`src/rtl/adc_link_ctrl.sv`:
```
// JESD ADC link bring-up controller: aligner reset, CDR/CGS/data waits, retry and fail handling.
// Optional error-byte counter compiled in with `define ADC_LINK_ERR_CNT_EN.
module adc_link_ctrl #(
  parameter int RST_CYCLES = 16,
  parameter int TIMEOUT    = 65535,
  parameter int MAX_RETRY  = 7,
  parameter int SETTLE     = 256
) (
  input  logic        clk_120,
  input  logic        rst,
  input  logic        enable,
  input  logic [7:0]  syncstatus,
  input  logic [7:0]  errdetect,
  input  logic [7:0]  disperr,
  input  logic        sync_n,
  input  logic [7:0]  flag_ok,
  input  logic        sysref_error,
  output logic        rst_adc_align,
  output logic        link_up,
  output logic        link_fail,
  output logic [2:0]  state,
  output logic [2:0]  retry_cnt,
  output logic [15:0] err_cnt
);

  // state     | meaning
  // IDLE      | waiting for enable, aligners held in reset
  // ALIGN_RST | pulsing aligner/LMFC/FIFO reset for RST_CYCLES
  // WAIT_CDR  | waiting for all byte lanes in sync
  // WAIT_CGS  | waiting for SYNC~ release
  // WAIT_DATA | counting consecutive clean cycles up to SETTLE
  // LINKED    | link up, monitoring for loss
  // FAIL      | retries exhausted, held until enable drops
  typedef enum logic [2:0] {
    S_IDLE      = 3'd0,
    S_ALIGN_RST = 3'd1,
    S_WAIT_CDR  = 3'd2,
    S_WAIT_CGS  = 3'd3,
    S_WAIT_DATA = 3'd4,
    S_LINKED    = 3'd5,
    S_FAIL      = 3'd6
  } state_t;

  localparam logic [15:0] ALIGN_LOAD  = 16'(RST_CYCLES - 1);
  localparam logic [15:0] TO_LAST     = 16'(TIMEOUT - 1);
  localparam logic [15:0] SETTLE_LAST = 16'(SETTLE - 1);
  localparam logic [2:0]  RETRY_MAX   = 3'(MAX_RETRY);

  state_t      r_state;
  state_t      w_next;
  logic [15:0] r_align_tmr;
  logic [15:0] r_to_cnt;
  logic [15:0] r_settle;
  logic [2:0]  r_retry;
  logic [2:0]  w_retry_next;
  logic        w_fail_evt;
  logic        w_enter;
  logic        w_wait;
  logic        w_align_done;
  logic        w_timeout;
  logic        w_good;
  logic        w_link_lost;
  logic        w_rst_align_d;
  logic        w_link_up_d;
  logic        w_link_fail_d;
  logic        r_rst_align;
  logic        r_link_up;
  logic        r_link_fail;

  assign w_wait       = (r_state == S_WAIT_CDR) || (r_state == S_WAIT_CGS) ||
                        (r_state == S_WAIT_DATA);
  assign w_align_done = (r_align_tmr == 16'd0);
  assign w_timeout    = w_wait && (r_to_cnt == TO_LAST);
  assign w_good       = (flag_ok == 8'hFF) && (syncstatus == 8'hFF) && sync_n && !sysref_error;
  assign w_link_lost  = (syncstatus != 8'hFF) || !sync_n || sysref_error;
  assign w_enter      = (w_next != r_state);

  always_ff @(posedge clk_120) begin
    if (rst) begin
      r_state <= S_IDLE;
    end else begin
      r_state <= w_next;
    end
  end

  always_comb begin
    w_next       = r_state;
    w_fail_evt   = 1'b0;
    w_retry_next = r_retry;
    case (r_state)
      S_IDLE: begin
        if (enable) w_next = S_ALIGN_RST;
      end
      S_ALIGN_RST: begin
        if (w_align_done) w_next = S_WAIT_CDR;
      end
      S_WAIT_CDR: begin
        if (syncstatus == 8'hFF) w_next = S_WAIT_CGS;
        else if (w_timeout)      w_fail_evt = 1'b1;
      end
      S_WAIT_CGS: begin
        if (sync_n)         w_next = S_WAIT_DATA;
        else if (w_timeout) w_fail_evt = 1'b1;
      end
      S_WAIT_DATA: begin
        // A settle completing on the last allowed cycle wins over the timeout.
        if (w_good && (r_settle == SETTLE_LAST)) w_next = S_LINKED;
        else if (w_timeout)                      w_fail_evt = 1'b1;
      end
      S_LINKED: begin
        if (w_link_lost) w_fail_evt = 1'b1;
      end
      S_FAIL: begin
        w_next = S_FAIL;
      end
      default: begin
        w_next = S_IDLE;
      end
    endcase

    if (w_fail_evt) begin
      if (r_retry == RETRY_MAX) begin
        w_next = S_FAIL;
      end else begin
        w_next = S_ALIGN_RST;
        if (r_retry != 3'd7) w_retry_next = r_retry + 3'd1;
      end
    end

    if (r_state == S_IDLE && enable) w_retry_next = 3'd0;

    // Dropping enable overrides everything and leaves the retry count untouched.
    if (!enable) begin
      w_next       = S_IDLE;
      w_retry_next = r_retry;
    end
  end

  always_comb begin
    w_rst_align_d = 1'b0;
    w_link_up_d   = 1'b0;
    w_link_fail_d = 1'b0;
    case (w_next)
      S_IDLE, S_ALIGN_RST: w_rst_align_d = 1'b1;
      S_LINKED:            w_link_up_d   = 1'b1;
      S_FAIL: begin
        w_rst_align_d = 1'b1;
        w_link_fail_d = 1'b1;
      end
      default: ;
    endcase
  end

  always_ff @(posedge clk_120) begin
    if (rst) begin
      r_rst_align <= 1'b1;
      r_link_up   <= 1'b0;
      r_link_fail <= 1'b0;
    end else begin
      r_rst_align <= w_rst_align_d;
      r_link_up   <= w_link_up_d;
      r_link_fail <= w_link_fail_d;
    end
  end

  // All per-state counters restart whenever the state changes.
  always_ff @(posedge clk_120) begin
    if (rst) begin
      r_align_tmr <= ALIGN_LOAD;
      r_to_cnt    <= 16'd0;
      r_settle    <= 16'd0;
      r_retry     <= 3'd0;
    end else begin
      r_retry <= w_retry_next;
      if (w_enter) begin
        r_align_tmr <= ALIGN_LOAD;
        r_to_cnt    <= 16'd0;
        r_settle    <= 16'd0;
      end else begin
        if (r_state == S_ALIGN_RST && !w_align_done) r_align_tmr <= r_align_tmr - 16'd1;
        if (w_wait && r_to_cnt != 16'hFFFF)          r_to_cnt    <= r_to_cnt + 16'd1;
        if (r_state == S_WAIT_DATA)                  r_settle    <= w_good ? r_settle + 16'd1 : 16'd0;
      end
    end
  end

`ifdef ADC_LINK_ERR_CNT_EN
  logic [15:0] r_err_cnt;
  logic [3:0]  w_err_bits;
  logic [16:0] w_err_sum;

  always_comb begin
    w_err_bits = 4'd0;
    for (int i = 0; i < 8; i++) begin
      w_err_bits = w_err_bits + {3'd0, errdetect[i] | disperr[i]};
    end
  end

  assign w_err_sum = {1'b0, r_err_cnt} + {13'd0, w_err_bits};

  always_ff @(posedge clk_120) begin
    if (rst) begin
      r_err_cnt <= 16'd0;
    end else if (w_next == S_ALIGN_RST && r_state != S_ALIGN_RST) begin
      r_err_cnt <= 16'd0;
    end else if (r_state == S_LINKED) begin
      r_err_cnt <= w_err_sum[16] ? 16'hFFFF : w_err_sum[15:0];
    end
  end

  assign err_cnt = r_err_cnt;
`else
  logic w_unused_err;
  assign w_unused_err = ^{errdetect, disperr};
  assign err_cnt      = 16'h0000;
`endif

  assign state         = r_state;
  assign retry_cnt     = r_retry;
  assign rst_adc_align = r_rst_align;
  assign link_up       = r_link_up;
  assign link_fail     = r_link_fail;

endmodule
```
`config.mk`:
```
export PLATFORM = asap7
export DESIGN_NAME = adc_link_ctrl
export DESIGN_NICKNAME = d
export VERILOG_FILES = /design/src/rtl/adc_link_ctrl.sv
export SDC_FILE = /design/constraint.sdc
export NUM_CORES = 1
export LEC_CHECK = 0
export CAP_MARGIN = 25
export CORE_AREA = 1 1 9.7 9.9
export CORNER = WC
export DETAILED_ROUTE_END_ITERATION = 6
export DIE_AREA = 0 0 10.7 10.9
export DONT_BUFFER_PORTS = 1
export PLACE_DENSITY = 0.83
export RECOVER_POWER = 50
export SLEW_MARGIN = 30
export SYNTH_ARGS = -nofsm -noshare
export SYNTH_HDL_FRONTEND = slang
export SYNTH_SLANG_ARGS = --single-unit
export TNS_END_PERCENT = 20
```
`constraint.sdc`:
```
# times in ps, capacitances in fF
create_clock -name clk_120 -period 1280 [get_ports clk_120]
set_input_delay 64 -clock clk_120 [delete_from_list [all_inputs] [get_ports clk_120]]
set_output_delay 64 -clock clk_120 [all_outputs]
set_load 2 [all_outputs]
```
`asap7_excerpts/config.mk`:
```
# From asap7/config.mk (excerpt)
# A value set with ?= is a default, which the design's own settings replace.
export DONT_USE_CELLS          = *x1p*_ASAP7* *xp*_ASAP7*
export DONT_USE_CELLS          += SDF* ICG*
export IO_PLACER_H             ?= M4
export IO_PLACER_V             ?= M5
export PLACE_DENSITY ?= 0.60
export MIN_ROUTING_LAYER       ?= M2
export MIN_CLK_ROUTING_LAYER   ?= M4
export MAX_ROUTING_LAYER       ?= M7
```
`asap7_excerpts/tech.lef`:
```
# From asap7/lef/asap7_tech_1x_201209.lef (excerpt)
LAYER M1
  TYPE ROUTING ;
  DIRECTION VERTICAL ;
  PITCH 0.036 ;
  WIDTH 0.018 ;
END M1
LAYER M2
  TYPE ROUTING ;
  DIRECTION HORIZONTAL ;
  WIDTH 0.018 ;
  PITCH 0.045 0.036 ;
END M2
LAYER M3
  TYPE ROUTING ;
  DIRECTION VERTICAL ;
  PITCH 0.036 ;
  WIDTH 0.018 ;
END M3
LAYER M4
  TYPE ROUTING ;
  DIRECTION HORIZONTAL ;
  PITCH 0.048 ;
  WIDTH 0.024 ;
END M4
LAYER M5
  TYPE ROUTING ;
  DIRECTION VERTICAL ;
  PITCH 0.048 ;
  WIDTH 0.024 ;
END M5
LAYER M6
  TYPE ROUTING ;
  DIRECTION HORIZONTAL ;
  PITCH 0.064 ;
  WIDTH 0.032 ;
END M6
LAYER M7
  TYPE ROUTING ;
  DIRECTION VERTICAL ;
  PITCH 0.064 ;
  WIDTH 0.032 ;
  TYPE ROUTING ;
  DIRECTION VERTICAL ;
END M7
# From asap7/lef/asap7sc7p5t_28_R_1x_220121a.lef (excerpt)
SITE asap7sc7p5t
  CLASS CORE ;
  SIZE 0.054 BY 0.270 ;
END asap7sc7p5t
```
`asap7_excerpts/setRC.tcl`:
```
# From asap7/setRC.tcl (excerpt)
# kohm/um and fF/um, for estimates until the routed wires are extracted.
set_layer_rc -layer M2 -resistance 4.62311E-02 -capacitance 1.84542E-01
set_layer_rc -layer M3 -resistance 3.63251E-02 -capacitance 1.53955E-01
set_layer_rc -layer M4 -resistance 2.03083E-02 -capacitance 1.89434E-01
set_layer_rc -layer M5 -resistance 1.93005E-02 -capacitance 1.71593E-01
set_layer_rc -layer M6 -resistance 1.18619E-02 -capacitance 1.76146E-01
set_layer_rc -layer M7 -resistance 1.25311E-02 -capacitance 1.47030E-01
set_wire_rc -signal -resistance 3.23151E-02 -capacitance 1.73323E-01
set_wire_rc -clock -resistance 5.13971E-02 -capacitance 1.44549E-01
```
`asap7_excerpts/cells.lib`:
```
/* An excerpt, not the whole library; the values are those that the flow read. It holds, for a
   selection of cell families, the type with the most total area after synthesis of the first run.
   It also covers part of the worst setup path after synthesis of the first run. Delay tables are
   given for some arcs of that path, cut to the rows and columns near its slews and loads. Of an
   arc's conditions, only those that set its delay on the path are kept. All files have the units
   and conditions of the first. Everything else is left out. */
/* asap7/lib/NLDM/asap7sc7p5t_AO_RVT_SS_nldm_211120.lib.gz */
library (asap7sc7p5t_AO_RVT_SS_nldm_211120) {
  delay_model : table_lookup;
  capacitive_load_unit (1,ff);
  leakage_power_unit : "1pW";
  time_unit : "1ps";
  voltage_unit : "1V";
  nom_temperature : 100;
  nom_voltage : 0.63;
  operating_conditions (PVT_0P63V_100C) {
    process : 1;
    temperature : 100;
    voltage : 0.63;
  }
  lu_table_template (delay_template_7x7_x1) {
    variable_1 : input_net_transition;
    variable_2 : total_output_net_capacitance;
  }
  cell (AOI21x1_ASAP7_75t_R) {
    area : 0.11664;
    pin (Y) {
      direction : output;
      function : "(!A1 * !B) + (!A2 * !B)";
      timing () {
        related_pin : "A2";
        timing_sense : negative_unate;
        timing_type : combinational;
        cell_rise (delay_template_7x7_x1) {
          index_1 ("10, 20");
          index_2 ("1.44, 2.88, 5.76");
          values ( \
            "20.8773, 30.0598, 48.3105", \
            "23.4439, 32.6812, 50.951" \
          );
        }
      }
    }
    pin (A1) {
      direction : input;
      capacitance : 1.02945;
    }
    pin (A2) {
      direction : input;
      capacitance : 0.885352;
    }
    pin (B) {
      direction : input;
      capacitance : 1.06635;
    }
  }
}
/* asap7/lib/NLDM/asap7sc7p5t_INVBUF_RVT_SS_nldm_220122.lib.gz */
library (asap7sc7p5t_INVBUF_RVT_SS_nldm_211120) {
  lu_table_template (delay_template_7x7_x1) {
    variable_1 : input_net_transition;
    variable_2 : total_output_net_capacitance;
  }
  cell (BUFx2_ASAP7_75t_R) {
    area : 0.0729;
    leakage_power () {
      value : 1885.9;
    }
    pin (Y) {
      direction : output;
      function : "A";
    }
    pin (A) {
      direction : input;
      capacitance : 0.5065;
    }
  }
  cell (BUFx6f_ASAP7_75t_R) {
    area : 0.1458;
    pin (Y) {
      direction : output;
      function : "A";
      timing () {
        related_pin : "A";
        timing_sense : positive_unate;
        timing_type : combinational;
        cell_fall (delay_template_7x7_x1) {
          index_1 ("10, 20, 40");
          index_2 ("2.88, 5.76, 11.52");
          values ( \
            "25.3251, 28.6431, 34.2268", \
            "28.8082, 32.1925, 37.8381", \
            "35.6888, 39.0962, 44.7122" \
          );
        }
      }
    }
    pin (A) {
      direction : input;
      capacitance : 1.11924;
    }
  }
  cell (INVx3_ASAP7_75t_R) {
    area : 0.0729;
    pin (Y) {
      direction : output;
      function : "!A";
      timing () {
        related_pin : "A";
        timing_sense : negative_unate;
        timing_type : combinational;
        cell_fall (delay_template_7x7_x1) {
          index_1 ("80, 160, 320");
          index_2 ("2.88, 5.76");
          values ( \
            "26.2912, 36.0137", \
            "35.6306, 49.2485", \
            "48.1267, 66.9776" \
          );
        }
      }
    }
    pin (A) {
      direction : input;
      capacitance : 1.64217;
    }
  }
}
/* asap7/lib/NLDM/asap7sc7p5t_OA_RVT_SS_nldm_211120.lib.gz */
library (asap7sc7p5t_OA_RVT_SS_nldm_211120) {
  lu_table_template (delay_template_7x7_x1) {
    variable_1 : input_net_transition;
    variable_2 : total_output_net_capacitance;
  }
  cell (OA21x2_ASAP7_75t_R) {
    area : 0.10206;
    pin (Y) {
      direction : output;
      function : "(A1 * B) + (A2 * B)";
      timing () {
        related_pin : "A1";
        timing_sense : positive_unate;
        timing_type : combinational;
        cell_rise (delay_template_7x7_x1) {
          index_1 ("40, 80");
          index_2 ("1.44, 2.88, 5.76");
          values ( \
            "41.7221, 47.4843, 57.5448", \
            "52.1148, 57.9889, 68.2096" \
          );
        }
      }
    }
    pin (A1) {
      direction : input;
      capacitance : 0.513005;
    }
    pin (A2) {
      direction : input;
      capacitance : 0.542924;
    }
    pin (B) {
      direction : input;
      capacitance : 0.531608;
    }
  }
}
/* asap7/lib/NLDM/asap7sc7p5t_SEQ_RVT_SS_nldm_220123.lib */
library (asap7sc7p5t_SEQ_RVT_SS_nldm_220123) {
  lu_table_template (delay_template_7x7) {
    variable_1 : input_net_transition;
    variable_2 : total_output_net_capacitance;
  }
  cell (DFFHQNx1_ASAP7_75t_R) {
    area : 0.2916;
    leakage_power () {
      value : 3148.24;
    }
    pin (QN) {
      direction : output;
      function : "IQN";
      timing () {
        related_pin : "CLK";
        timing_sense : non_unate;
        timing_type : rising_edge;
        cell_rise (delay_template_7x7) {
          index_1 ("5, 10, 20");
          index_2 ("1.44, 2.88, 5.76");
          values ( \
            "76.5347, 89.0468, 110.158", \
            "78.3365, 90.8545, 111.962", \
            "82.0118, 94.5251, 115.641" \
          );
        }
      }
    }
    pin (CLK) {
      direction : input;
      capacitance : 0.446638;
    }
    pin (D) {
      direction : input;
      capacitance : 0.524726;
    }
    ff (IQN,IQNN) {
      clocked_on : "CLK";
      next_state : "!D";
    }
  }
}
/* asap7/lib/NLDM/asap7sc7p5t_SIMPLE_RVT_SS_nldm_211120.lib.gz */
library (asap7sc7p5t_SIMPLE_RVT_SS_nldm_211120) {
  lu_table_template (delay_template_7x7_x1) {
    variable_1 : input_net_transition;
    variable_2 : total_output_net_capacitance;
  }
  cell (AND4x1_ASAP7_75t_R) {
    area : 0.10206;
    leakage_power () {
      value : 1383.4;
    }
    pin (Y) {
      direction : output;
      function : "(A * B * C * D)";
    }
    pin (A) {
      direction : input;
      capacitance : 0.553061;
    }
    pin (B) {
      direction : input;
      capacitance : 0.510941;
    }
    pin (C) {
      direction : input;
      capacitance : 0.507309;
    }
    pin (D) {
      direction : input;
      capacitance : 0.526481;
    }
  }
  cell (OR3x1_ASAP7_75t_R) {
    area : 0.08748;
    leakage_power () {
      value : 1201.74;
    }
    pin (Y) {
      direction : output;
      function : "(A) + (B) + (C)";
      timing () {
        related_pin : "C";
        timing_sense : positive_unate;
        timing_type : combinational;
        cell_fall (delay_template_7x7_x1) {
          index_1 ("20, 40, 80");
          index_2 ("1.44, 2.88");
          values ( \
            "51.8108, 60.8392", \
            "55.4759, 64.4735", \
            "61.5917, 70.8082" \
          );
        }
      }
    }
    pin (A) {
      direction : input;
      capacitance : 0.549179;
    }
    pin (B) {
      direction : input;
      capacitance : 0.510903;
    }
    pin (C) {
      direction : input;
      capacitance : 0.511424;
    }
  }
  cell (XNOR2x2_ASAP7_75t_R) {
    area : 0.16038;
    pin (Y) {
      direction : output;
      function : "(A * B) + (!A * !B)";
      timing () {
        related_pin : "B";
        timing_sense : negative_unate;
        timing_type : combinational;
        when : "!A";
        cell_fall (delay_template_7x7_x1) {
          index_1 ("10, 20, 40, 80");
          index_2 ("1.44, 2.88");
          values ( \
            "52.9318, 58.5412", \
            "55.9515, 61.5495", \
            "61.3654, 66.9726", \
            "69.093, 74.6678" \
          );
        }
      }
    }
    pin (A) {
      direction : input;
      capacitance : 0.902191;
    }
    pin (B) {
      direction : input;
      capacitance : 0.858791;
    }
  }
  cell (XOR2x2_ASAP7_75t_R) {
    area : 0.16038;
    leakage_power () {
      value : 3291.53;
    }
    pin (Y) {
      direction : output;
      function : "(A * !B) + (!A * B)";
    }
    pin (A) {
      direction : input;
      capacitance : 0.847255;
    }
    pin (B) {
      direction : input;
      capacitance : 0.901156;
    }
  }
}
```
# [The excerpt's cells in the synthesized netlist of the first run]
[synth_cells_by_type] cell="DFFHQNx1" count=57 area_um2=16.621
[synth_cells_by_type] cell="AND4x1" count=33 area_um2=3.368
[synth_cells_by_type] cell="XOR2x2" count=20 area_um2=3.208
[synth_cells_by_type] cell="XNOR2x2" count=11 area_um2=1.764
[synth_cells_by_type] cell="BUFx2" count=23 area_um2=1.677
[synth_cells_by_type] cell="BUFx6f" count=11 area_um2=1.604
[synth_cells_by_type] cell="OR3x1" count=18 area_um2=1.575
[synth_cells_by_type] cell="OA21x2" count=6 area_um2=0.612
[synth_cells_by_type] cell="AOI21x1" count=3 area_um2=0.350
[synth_cells_by_type] cell="INVx3" count=1 area_um2=0.073
[synth_cells_by_type] cell="other types (28)" count=166 area_um2=17.583
[synth_cells_by_type] cell="total" count=349 area_um2=48.435

# [Slew, load and delay along the worst setup path after synthesis of the first run]
# No wires, ideal clock.
[synth_launch] kind="reg2reg" launch_clock_arrival_ps=0.0
[synth_path_arcs] cell="DFFHQNx1" arc="CLK->QN" edge_in_out="rise->rise" input_transition_ps=0.0 load_cap_fF=4.71 arc_delay_ps=100.7 t_out_ps=100.7
[synth_path_arcs] cell="INVx3" arc="A->Y" edge_in_out="rise->fall" input_transition_ps=83.2 load_cap_fF=5.75 arc_delay_ps=36.5 t_out_ps=137.2
[synth_path_arcs] cell="OR3x1" arc="C->Y" edge_in_out="fall->fall" input_transition_ps=38.8 load_cap_fF=2.44 arc_delay_ps=61.5 t_out_ps=198.7
[synth_path_arcs] cell="BUFx6f" arc="A->Y" edge_in_out="fall->fall" input_transition_ps=35.7 load_cap_fF=5.93 arc_delay_ps=37.8 t_out_ps=236.5
[synth_path_arcs] cell="AO21x2" arc="B->Y" edge_in_out="fall->fall" input_transition_ps=17.8 load_cap_fF=2.94 arc_delay_ps=47.1 t_out_ps=283.5
[synth_path_arcs] cell="AO31x2" arc="A3->Y" edge_in_out="fall->fall" input_transition_ps=25.4 load_cap_fF=2.41 arc_delay_ps=38.3 t_out_ps=321.8
[synth_path_arcs] cell="AOI21x1" arc="A2->Y" edge_in_out="fall->rise" input_transition_ps=19.0 load_cap_fF=4.06 arc_delay_ps=39.9 t_out_ps=361.7
[synth_path_arcs] cell="OA21x2" arc="A1->Y" edge_in_out="rise->rise" input_transition_ps=68.9 load_cap_fF=1.35 arc_delay_ps=48.9 t_out_ps=410.6
[synth_path_arcs] cell="XNOR2x2" arc="B->Y" edge_in_out="rise->fall" input_transition_ps=20.1 load_cap_fF=2.29 arc_delay_ps=59.3 t_out_ps=469.9
[synth_path_arcs] cell="BUFx6f" arc="A->Y" edge_in_out="fall->fall" input_transition_ps=23.3 load_cap_fF=6.77 arc_delay_ps=34.3 t_out_ps=504.2
[synth_path_arcs] cell="OA211x2" arc="C->Y" edge_in_out="fall->fall" input_transition_ps=18.8 load_cap_fF=1.12 arc_delay_ps=58.4 t_out_ps=562.7
[synth_path_arcs] cell="BUFx6f" arc="A->Y" edge_in_out="fall->fall" input_transition_ps=22.9 load_cap_fF=0.52 arc_delay_ps=27.0 t_out_ps=589.7
[synth_path_end] arrival_time_ps=589.7 required_ps=1272.1 slack_ps=682.4

==> results by stage, run 1 <==
Global route:
- The via count of the first global-routing pass is 2,815.
- The total overflow left after global routing is 0.
- Global routing consumed, over all layers together, 7.788% of the routing resources.
- Entering global routing, the biggest net connects 33 pins.
- The first-pass GRT wire length is 1198 um.

Layout:
- Cells with a size suffix above 1 make up 33.62% of the layout.
- The final net count is 381.
- The utilization of the core after routing is 65.43%.
- The area growth from synthesis to layout is 0.8424%.
- The area taken by flip-flops and latches is 16.62 um^2.
- The count of inserted antenna diode cells is 0.
- The filler cell count is 373.
- The number of standard cells in the final layout excluding fillers is 412.
- In the final layout, the multi-input gates occupy 26.87 um^2.
- The finished cells cover 48.84 um^2.

Power and ir drop:
- The total power draw is 0.07068 mW.
- For this design the ratio of total power to cell area is 1447 nW/um^2.
- The peak supply drop is 467.7 uV.
- The static power due to leakage is 642.0 nW.

Logic synthesis:
- The distinct cell type count of the synthesized netlist is 38.
- Of the synthesized area, sequential elements account for 34.32%.
- The yosys synthesis warning count is 1.
- In the synthesized netlist the dominant register cell turns out to be DFFHQNx1_ASAP7_75t_R.
- The synthesized instance count is 349.
- In this run the biggest area consumer among cell types represents 34.32% of the synthesized area.
- Sorting the synthesized cells by area gives the leading types as DFFHQNx1_ASAP7_75t_R 34%, AND4x1_ASAP7_75t_R 7.0%, XOR2x2_ASAP7_75t_R 6.6%.
- The mapped netlist covers 48.44 um^2.
- For this run, asynchronously set or reset flops after synthesis account for 0%.
- The cell accounting for the most synthesized area is DFFHQNx1_ASAP7_75t_R.
- The synthesized area per cell is 0.1388 um^2.
- By count the netlist is led by 57 x DFFHQNx1_ASAP7_75t_R, 33 x AND4x1_ASAP7_75t_R, 23 x BUFx2_ASAP7_75t_R, 21 x INVx1_ASAP7_75t_R, 20 x XOR2x2_ASAP7_75t_R.
- After synthesis the netlist holds a flip-flop and latch count of 57.
- By instance count, the leading cell after synthesis is DFFHQNx1_ASAP7_75t_R.

CTS:
- The clock buffer count from CTS is 9.
- The cell at the root of the clock tree is BUFx2_ASAP7_75t_R.
- The total number of H-tree levels is 3.
- Once the clock tree was built, the setup fixing pass inserted 0 buffers.
- Clock-pin slew was measured on the worst setup and hold paths at 44 ps.
- The clock tree from TritonCTS is done.
- The clock insertion delay at the later pin of the skew report is 91 ps.
- The post-cts resize count is 0.
- The hold-fix buffer count after cts is 3.
- Clock tree synthesis found a total of 57 sinks.
- The longest clock path from root to sink contains 2 buffers.

Die:
- The floorplan die area is 116.6 um^2.
- The number of core rows is 32.
- The core area is 74.65 um^2.
- The overall die height is 10.90 um.
- The number of ports placed on the die boundary is 62.
- Once the floorplan was initialized, standard cells occupied 64.88% of the core.
- The die is 10.70 um wide.

Drt:
- Dividing the detail-routed wire length by the instance count gives 1.704 um.
- The length of the first detailed-routing pass in iterations is 4.
- The routed design uses 344 um of M3 wire.
- The M4 layer wire length in the routed design is 62 um.
- For this block, the routed nets add up to 702 um of wire.
- The routed layout has 2,882 vias.
- The M2 layer wirelength in the final routing is 260 um.
- The via density per instance is 6.995.
- For this run, design rule violations remaining after detail routing come to 0.
- The number of DRC violations after detailed-routing iteration 0 is 87.
- In this run the remaining antenna-violating nets after routing total 0.

STA:
- The fraction of the cycle the final worst path needs is 71.16%.
- The clock arrives with 9.007 ps of skew.
- Setup slack closes at 369.1 ps.
- The slew at the pin closest to its max-slew limit is 195.1 ps.
- The final count of hold timing violations came to 0.
- The post-route setup TNS is 0 ps.
- Setup repair after global routing left no endpoint under its margin.
- The fmax is 1098 MHz.
- The number of pins with negative max-slew slack in the final report is 0.
- The final critical path time including I/O delays and setup is 910.9 ps.
- The setup violation total in the final timing report is 0.
- Measured against its own limit, the worst slew margin works out to 39.04%.
- Hold timing on the final database bottoms out at a slack of 8.909 ps.

Critical path:
- The startpoint type of the worst setup path is a flop.
- The category of the most critical setup path is flop to flop.
- The largest fanout on the critical path is 32.
- The critical path required time is 1349 ps.
- The signal arrival time at the worst endpoint is 980 ps.
- The endpoint class of the critical path is a flop.
- Across all register-to-register paths, the minimum setup slack is 369 ps.
- In this run the critical register-to-register path is launched from state[0].
- The cell depth of the worst flop-to-flop path is 9.
- The worst flop-to-flop path endpoint is r_to_cnt[9].

Min path:
- The kind of path behind the tightest hold check is input pin to flop.
- The startpoint of the most critical hold path is enable.
- The terminating pin of the worst hold path is rst_adc_align.
- The number of stages on the worst hold path is 3.

Status:
- The flow ran to the end, and the final reports show no timing, DRC or antenna violations.

Placement:
- The HPWL after detailed placement is 511.7 um.
- Prior to clock tree synthesis, the placed netlist has a worst setup slack of 426.4 ps.
- The number of placed instances, taps included, is 394.
- The standard cell area after detailed placement is 47.59 um^2.
- Port buffering added 0 buffers.
- The congestion estimate from routability-driven global placement came to 0.5259.

Flow run:
- The max-capacitance violation count is 0.
==> worst max path at each step <==
stage	start	end	slack, ps
5_1_grt	state[0]	r_to_cnt[7]	328
4_1_cts	state[0]	r_to_cnt[9]	416
6_report	state[0]	r_to_cnt[9]	369
2_1_floorplan	state[1]	r_align_tmr[13]	682
3_3_place_gp	state[0]	r_settle[5]	425
3_5_place_dp	state[0]	r_to_cnt[9]	426
==> flip-flops by register name, indices dropped and copies added, names as in the netlist <==
name / count
retry_cnt: 3
rst_adc_align: 1
link_fail: 1
r_settle: 16
r_align_tmr: 16
r_to_cnt: 16
state: 3
link_up: 1
==> layout make-up <==
type                            count  area share (%)
Multi-Input combinational cell    230           55.01
Sequential cell                    57           34.03
Tap cell                           64           3.821
Clock buffer                       13           2.299
Inverter                           23           2.060
Tie cell                           16           1.433
Timing Repair Buffer                7           1.045
Clock inverter                      2          0.2985
==> power breakdown <==
group          switching (mW)  internal, mW
Clock                  0.0144        0.0108
Sequential           0.000185        0.0413
Combinational         0.00238      0.000950
==> layout by cell type, fill, tap and decap left out, types with 2 or more instances in the layout <==
cell / n
AND2x2_ASAP7_75t_R: 17
AND3x1_ASAP7_75t_R: 18
AND3x2_ASAP7_75t_R: 4
AND3x4_ASAP7_75t_R: 12
AND4x1_ASAP7_75t_R: 33
AND5x1_ASAP7_75t_R: 4
AO211x2_ASAP7_75t_R: 2
AO21x1_ASAP7_75t_R: 6
AO31x2_ASAP7_75t_R: 3
AOI21x1_ASAP7_75t_R: 3
BUFx2_ASAP7_75t_R: 18
DFFHQNx1_ASAP7_75t_R: 57
INVx1_ASAP7_75t_R: 23
INVx3_ASAP7_75t_R: 2
NAND2x1_ASAP7_75t_R: 10
NAND3x1_ASAP7_75t_R: 5
NOR2x1_ASAP7_75t_R: 13
NOR3x1_ASAP7_75t_R: 2
OA211x2_ASAP7_75t_R: 6
OA21x2_ASAP7_75t_R: 6
OAI21x1_ASAP7_75t_R: 9
OR2x2_ASAP7_75t_R: 12
OR3x1_ASAP7_75t_R: 18
OR4x1_ASAP7_75t_R: 9
TIELOx1_ASAP7_75t_R: 16
XNOR2x2_ASAP7_75t_R: 11
XOR2x2_ASAP7_75t_R: 20
==> metal layers <==
metal  vias up  part of all wire, %  GRT usage (%)
M1        1179                    -              -
M2        1539                   37          16.40
M3         123                   49          14.95
M4          41                  8.8          3.473
M5           0                  5.0          3.397
M6           0                    0              0
M7           -                    0              0
==> worst max-delay path, stage by stage, from the launching register on <==
cell	delay, ps
DFFHQNx1_ASAP7_75t_R	131
INVx1_ASAP7_75t_R	87
OR3x1_ASAP7_75t_R	96
AO21x1_ASAP7_75t_R	123
AO31x2_ASAP7_75t_R	67
AOI21x1_ASAP7_75t_R	35
OA21x2_ASAP7_75t_R	48
XNOR2x2_ASAP7_75t_R	92
BUFx2_ASAP7_75t_R	125
AND4x1_ASAP7_75t_R	72
==> cells by family (layout without fill, tap and decap cells) <==
group                     Yosys count  count (layout)  synth area share (%)
DFF                                57              57                 34.32
AOI/OAI and AO/OA                  41              41                 11.05
buffers and inverters              61              45                 10.11
xor gates and xnor gates           31              31                 10.26
other                               1              16               0.09031
and+or+nand+nor                   158             158                 34.17
(Power assumes the default switching activity.)
==> run 2: changes to the inputs <==
- CORE_AREA: 1 1 9.7 9.9 -> 1 1 9.9 10.1
- DIE_AREA: 0 0 10.7 10.9 -> 0 0 10.9 11.1
- PLACE_DENSITY: 0.83 -> 0.8
- clock period: 1280 -> 909 ps (I/O delays scaled with it)
==> results by stage, run 2 (synthesis gave the netlist of run 1 again) <==
Status:
- The flow ran to the end, and the final reports show no timing, DRC or antenna violations.

Layout:
- The share of post-route cells with drive strength above 1 is 34.28%.
- The repair_antennas step left the layout with diodes totalling 0.
- The largest registers in the layout are r_align_tmr: 16 flops, r_settle: 16 flops, r_to_cnt: 16 flops.
- The final net count is 388.
- Counting the fill cells in the layout gives 416.
- Cells fill 62.75% of the core in the end.
- The top cell types in the final layout, fill and taps aside, are 57 x DFFHQNx1_ASAP7_75t_R, 33 x AND4x1_ASAP7_75t_R, 23 x INVx1_ASAP7_75t_R.
- The area growth from synthesis to layout is 2.227%.
- The commonest non-fill, non-tap cell in the layout is DFFHQNx1_ASAP7_75t_R.

CTS:
- CTS placed an instance of BUFx2_ASAP7_75t_R at the clock tree root.
- The clock tree from TritonCTS is done.
- The clock transition time at the flip-flop clock pins of the worst setup and hold paths is 39 ps.
- Clock latency on the worst-skew pair, taken at its later pin, is 92 ps.
- The clock buffer count from CTS is 9.
- The post-cts resize count is 0.
- The number of setup buffers added after CTS is 0.
- The total number of H-tree levels is 3.
- The longest clock path from root to sink contains 2 buffers.
- The TritonCTS sink count is 57.

STA:
- The smallest clock period supported by the final layout is computed as 806.0 ps.
- After routing, the total negative slack on setup checks comes to 0 ps.
- On the final layout, the worst hold slack is 11.72 ps.
- Setup repair after global routing left no endpoint under its margin.
- The final count of hold timing violations came to 0.
- At the pin with the least slew margin, the transition time is 141.3 ps.
- The fraction of the cycle the final worst path needs is 88.67%.
- The fmax is 1241 MHz.
- Setup violations remaining at the end of the flow were counted as 0.
- The number of pins with negative max-slew slack in the final report is 0.
- The worst pin sits at a relative slew slack of 55.83%.
- Clock skew on the completed layout was measured at 8.457 ps.

Drt:
- Before antenna repair, the detailed router went through 3 iterations.
- The M2 layer wirelength in the final routing is 283 um.
- The number of DRC violations after detailed-routing iteration 0 is 84.
- The final routed wirelength across all metal layers is 730 um.
- The routed wire length on M3 is 365 um.
- In the routed design, unresolved DRC markers number 0.
- The number of antenna-violating nets in the routed design is 0.
- Summing over every cut layer, the via total after detailed routing is 2,954.
- In the routed layout, each cell is associated on average with a via count of 7.050.
- The uppermost signal routing layer after detailed routing is M5.
- The post-detailed-route wirelength per cell is 1.742 um.
- The M4 layer wire length in the routed design is 44 um.

Critical path:
- The worst setup path is captured at a flop.
- The critical path's top delay family is compound AO/OA/AOI/OAI gates.
- The signal arrival time at the worst endpoint is 890 ps.
- In this design, the stage delay of the slowest critical-path cell is 113 ps.
- The startpoint type of the worst setup path is a flop.
- By startpoint and endpoint, the worst setup path is classified as flop to flop.
- Walking the worst path, the cells encountered are INVx1 > OR3x1 > AO21x1 > BUFx2 > AO31x2 > AOI221x1 > AND3x1 > OA221x2 > BUFx5 > OA211x2.
- The largest fanout on the critical path is 25.
- The standard cell with the maximum stage delay on the critical path is DFFHQNx1_ASAP7_75t_R.
- At the worst endpoint, the required time is 993 ps.
- Together, buffers and inverters on the worst path number 3.

Die:
- The die is 11.10 um tall.
- The die outline width is 10.90 um.
- The initial utilization of the core area, before any placement, comes to 61.38%.
- The floorplan has 33 rows.
- The number of ports placed on the die boundary is 62.
- The core region is 78.91 um^2.
- The floorplan step defined a die boundary enclosing 121.0 um^2.

Global route:
- The leftover overflow at the end of global routing is 0.
- The first global-routing pass estimated 1216 um of wire.
- The pin count of the biggest net entering global routing is 26.
- The total global-route track usage is 7.590%.
- The via count of the first global-routing pass came to 2,855.

Power and ir drop:
- Of the total power, the share spent switching nets is 23.17%.
- In this run the static leakage power is 659.9 nW.
- The clock share of power is 34.4%.
- Per report_power, the sequential group accounts for 60.0% of the total.
- The share of total power dissipated in combinational logic is 5.6%.
- The cell area power density is 1967 nW/um^2.
- IR analysis of the VDD net gives a maximum drop of 642.5 uV.
- Summing internal, switching and leakage power gives 0.09742 mW.
- The switching component of the power is 0.02257 mW.
- The internal power contribution is 0.07419 mW.

Placement:
- During placement, the flow inserted port buffers numbering 0.
- The HPWL reported at the end of detailed placement is 533.2 um.
- At the end of routability-driven placement, the weighted congestion stood at 0.5401.

Min path:
- The worst hold path belongs to the class input pin to flop.

Flow run:
- The max-capacitance violation count is 0.
-- run 2: changes by cell type in the layout (fill, tap and decap cells not counted) --
cell | previous run | this run
AO21x1_ASAP7_75t_R | 6 | 7
INVx3_ASAP7_75t_R | 2 | 0
BUFx5_ASAP7_75t_R | 0 | 1
AO21x2_ASAP7_75t_R | 1 | 0
BUFx6f_ASAP7_75t_R | 0 | 3
BUFx2_ASAP7_75t_R | 18 | 21
-- run 2: timing repair --
| action | in CTS | in global routing |
|---|---|---|
| hold buffers | 5 | 1 |
| endpoints found under the setup margin | 0 | 0 |
| hold endpoints to repair | 8 | 1 |
-- run 2: final timing paths --
| check | cells past startpoint | slack, ps | startpoint | end |
|---|---|---|---|---|
| worst min-delay path | 3 | 12 | enable | retry_cnt[2] |
| worst max-delay path | 10 | 103 | state[1] | r_settle[2] |
| worst max register to register | 10 | 103 | state[1] | r_settle[2] |
| worst min register to register | 2 | 100 | r_to_cnt[15] | r_to_cnt[15] |
-- run 2: worst reg2reg max path, delay by kind of cell (launching register included) --
family                 cells  stage delay (ps)
AND/OR/NAND/NOR            2              144
AO/OA/AOI/OAI              5              313
flip-flops                 1              113
buffers and inverters      3              231
-- run 2: per-stage QoR --
stage,setup WS (ps),cells,instance area (um^2)
after global routing,76.84,419,49.51
final,103.0,419,49.51
after global placement,149.9,397,47.62
after floorplan,311.4,364,49.09
after CTS,142.9,418,49.54
after detailed placement,149.2,400,48.06
-- run 2: power by group through the flow --
stage | Clock [mW] | Combinational (mW) | Sequential, mW
after floorplan | 0 | 0.00647 | 0.0609
after global placement | 0 | 0.00503 | 0.0610
after detailed placement | 0 | 0.00508 | 0.0610
after CTS | 0.0337 | 0.00539 | 0.0585
after global routing | 0.0357 | 0.00576 | 0.0584
final | 0.0335 | 0.00548 | 0.0584
-- run 2: final cells by class --
cell class | instances | area (um^2) | share of cell area [%]
multi-input combinational | 230 | 26.86 | 54.24
sequential | 57 | 16.62 | 33.57
tap | 66 | 1.925 | 3.887
timing repair buffer | 14 | 1.283 | 2.591
clock buffer | 13 | 1.123 | 2.267
inverter | 23 | 1.006 | 2.032
tie | 16 | 0.6998 | 1.413
-- run 2: per-layer routing --
| layer | GRT usage [%] | up-vias |
|---|---|---|
| M5 | 2.921 | 0 |
| M6 | 0 | 0 |
| M1 | - | 1191 |
| M3 | 15.61 | 138 |
| M7 | 0 | - |
| M4 | 3.121 | 47 |
| M2 | 15.30 | 1578 |
==> run 3: changes to the inputs <==
- CELL_PAD_IN_SITES_DETAIL_PLACEMENT: unset -> 0
- CELL_PAD_IN_SITES_GLOBAL_PLACEMENT: unset -> 1
- CORE_AREA: 1 1 9.9 10.1 -> 1 1 11 11.2
- DIE_AREA: 0 0 10.9 11.1 -> 0 0 12 12.2
- PLACE_DENSITY: 0.8 -> unset
- PLACE_DENSITY_LB_ADDON: unset -> 0.1
==> results by stage, run 3 (synthesis gave the netlist of run 1 again) <==
Status:
- The run finished with clean final reports.

Critical path:
- STA classifies the critical path startpoint as a flop.
- On the critical path, the stage with the largest delay is an instance of DFFHQNx1_ASAP7_75t_R.
- The signal arrival time at the worst endpoint is 887 ps.
- Of all nets on the critical path, the largest fanout is 20.
- The delay of the slowest cell on the worst path is 136 ps.
- The number of buffer and inverter instances along the worst setup path is 2.
- The worst setup path is of the flop to flop kind.
- The critical path goes through INVx1 > OR3x1 > AO21x1 > AO31x2 > AOI21x1 > OA21x2 > XNOR2x2 > BUFx2 > OA211x2.
- The worst setup path is captured at a flop.
- The critical path required time is 998 ps.
- The critical path's top delay family is compound AO/OA/AOI/OAI gates.

CTS:
- After clock tree synthesis, the clock-pin slew on the worst setup and hold paths is 43 ps.
- For the worst-skew pair, the clock arrives at the later sink with an insertion delay of 95 ps.
- The clock tree synthesis step divided the H-tree into 3 levels.
- Clock tree synthesis found a total of 57 sinks.
- The post-cts resize count is 0.
- The number of hold buffers added after CTS was 7.
- The longest clock path from root to sink contains 2 buffers.
- The clock buffer count from CTS is 9.
- In this run the post-CTS setup repair buffer count came out at 0.
- TritonCTS built the clock tree.
- The cell at the root of the clock tree is BUFx2_ASAP7_75t_R.

Die:
- The initial cell density of the core is 48.80%.
- The number of core rows is 37.
- 62 I/O pins were placed.
- The overall die height is 12.20 um.
- In this run the standard cell core region covers 99.26 um^2.
- The floorplan step set the die width to 12 um.
- The floorplan die area is 146.4 um^2.

Drt:
- Before antenna repair, the detailed router went through 3 iterations.
- The number of antenna-violating nets in the routed design is 0.
- After detailed routing, the average wire length per cell comes to 1.755 um.
- Detailed routing inserted a total of 2,908 vias.
- The final routed wirelength across all metal layers is 751 um.
- The via density per instance is 6.794.
- For this run, design rule violations remaining after detail routing come to 0.
- The number of DRC violations after detailed-routing iteration 0 is 83.

Layout:
- The final design instance area without fill is 49.98 um^2.
- The post-route netlist has 34.75% of its cells at a drive strength greater than 1.
- The utilization of the core after routing is 50.35%.
- The top cell types in the final layout, fill and taps aside, are 57 x DFFHQNx1_ASAP7_75t_R, 33 x AND4x1_ASAP7_75t_R, 23 x INVx1_ASAP7_75t_R.
- The largest registers in the layout are r_align_tmr: 16 flops, r_settle: 16 flops, r_to_cnt: 16 flops.
- The finished layout holds 428 standard cells, fillers aside.
- The final net count is 387.
- The library cell used most frequently in the layout, excluding fill and tap cells, is DFFHQNx1_ASAP7_75t_R.
- The synthesis-to-layout area growth is 3.190%.
- The count of inserted antenna diode cells is 0.

Power and ir drop:
- Net switching is 22.09% of the power.
- Across the VDD grid, the largest voltage drop is 1038 uV.
- The total power draw is 0.1087 mW.
- The switching component of the power is 0.02401 mW.
- Internal power comes to 0.08403 mW.
- The part of the total power dissipated in combinational logic is 4.9%.
- Per report_power, the sequential group accounts for 53.9% of the total.
- The clock share of power is 41.2%.
- The static power due to leakage is 660.6 nW.
- The cell area power density is 2175 nW/um^2.

STA:
- Setup repair after global routing left no endpoint under its margin.
- Final hold analysis gives a worst-case slack of 11.10 ps.
- Static timing analysis puts the maximum clock frequency at 1254 MHz.
- The slack of the critical path is 111.6 ps.
- Setup violations remaining at the end of the flow were counted as 0.
- The fraction of the cycle the final worst path needs is 87.73%.
- The headroom to the max-slew limit is 49.19%.
- The worst path in the final design needs a cycle of 797.4 ps, including I/O delays and setup.
- Setup total negative slack on the finished layout was measured at 0 ps.
- For the final database, setup skew stands at 9.336 ps.
- The final count of hold timing violations was 0.
- The number of pins with negative max-slew slack in the final report is 0.
- For the pin with the worst max-slew slack, the measured transition is 162.6 ps.

Global route:
- The first global-routing pass estimated 1251 um of wire.
- The via count of the first global-routing pass is 2,856.
- The leftover overflow at the end of global routing is 0.
- The total global-route track usage is 6.562%.
- The pin count of the biggest net entering global routing is 22.

Min path:
- The kind of path behind the tightest hold check is input pin to flop.

Flow run:
- Across the run, the number of max-cap violations was 0.

Placement:
- In this run the tool buffered the top-level ports with 0 buffer cells.
- The post-place setup slack is 168.6 ps.
- The placed instances occupy a cell area of 47.97 um^2.
- Detailed placement ended at an HPWL of 524.9 um.
- Including well taps, the total number of placed cells is 406.
- The congestion estimate from routability-driven global placement came to 0.5230.
run 3: worst min-delay path, delay by kind of cell:
family	cells	cell delay [ps]
AO/OA/AOI/OAI	1	46
AND/OR/NAND/NOR	1	19
buffers and inverters	1	16
run 3: power by group through the flow:
stage	registers (mW)	clock network (mW)	logic, mW
detailed placement	0.0611	0	0.00491
finish	0.0585	0.0448	0.00533
floorplan	0.0609	0	0.00647
global route	0.0585	0.0480	0.00563
global placement	0.0611	0	0.00492
CTS	0.0586	0.0461	0.00537
run 3: area by class of cell:
type | instances | area [um^2]
clock buffers | 15 | 1.662
fillers | 502 | 49.28
inverters | 23 | 1.006
multi-input cells | 230 | 26.87
flip-flops and latches | 57 | 16.62
well taps | 74 | 2.158
tie cells | 16 | 0.6998
repair buffers | 13 | 0.9623
run 3: worst paths after layout:
check          startpoint         endpoint  slack [ps]  cells after the start
max reg2reg      state[0]  r_align_tmr[13]         112                      9
min                enable     retry_cnt[0]          11                      3
min reg2reg  r_to_cnt[15]     r_to_cnt[15]         101                      2
max              state[0]  r_align_tmr[13]         112                      9
run 3: metal layers:
layer  vias to the layer above  global-route usage (%)  wire length [um]
M2                        1563                   13.57               309
M6                           0                       0                 0
M7                           -                       0                 0
M1                        1191                       -                 -
M5                           0                   2.867                33
M4                          41                   3.208                49
M3                         113                   12.65               358
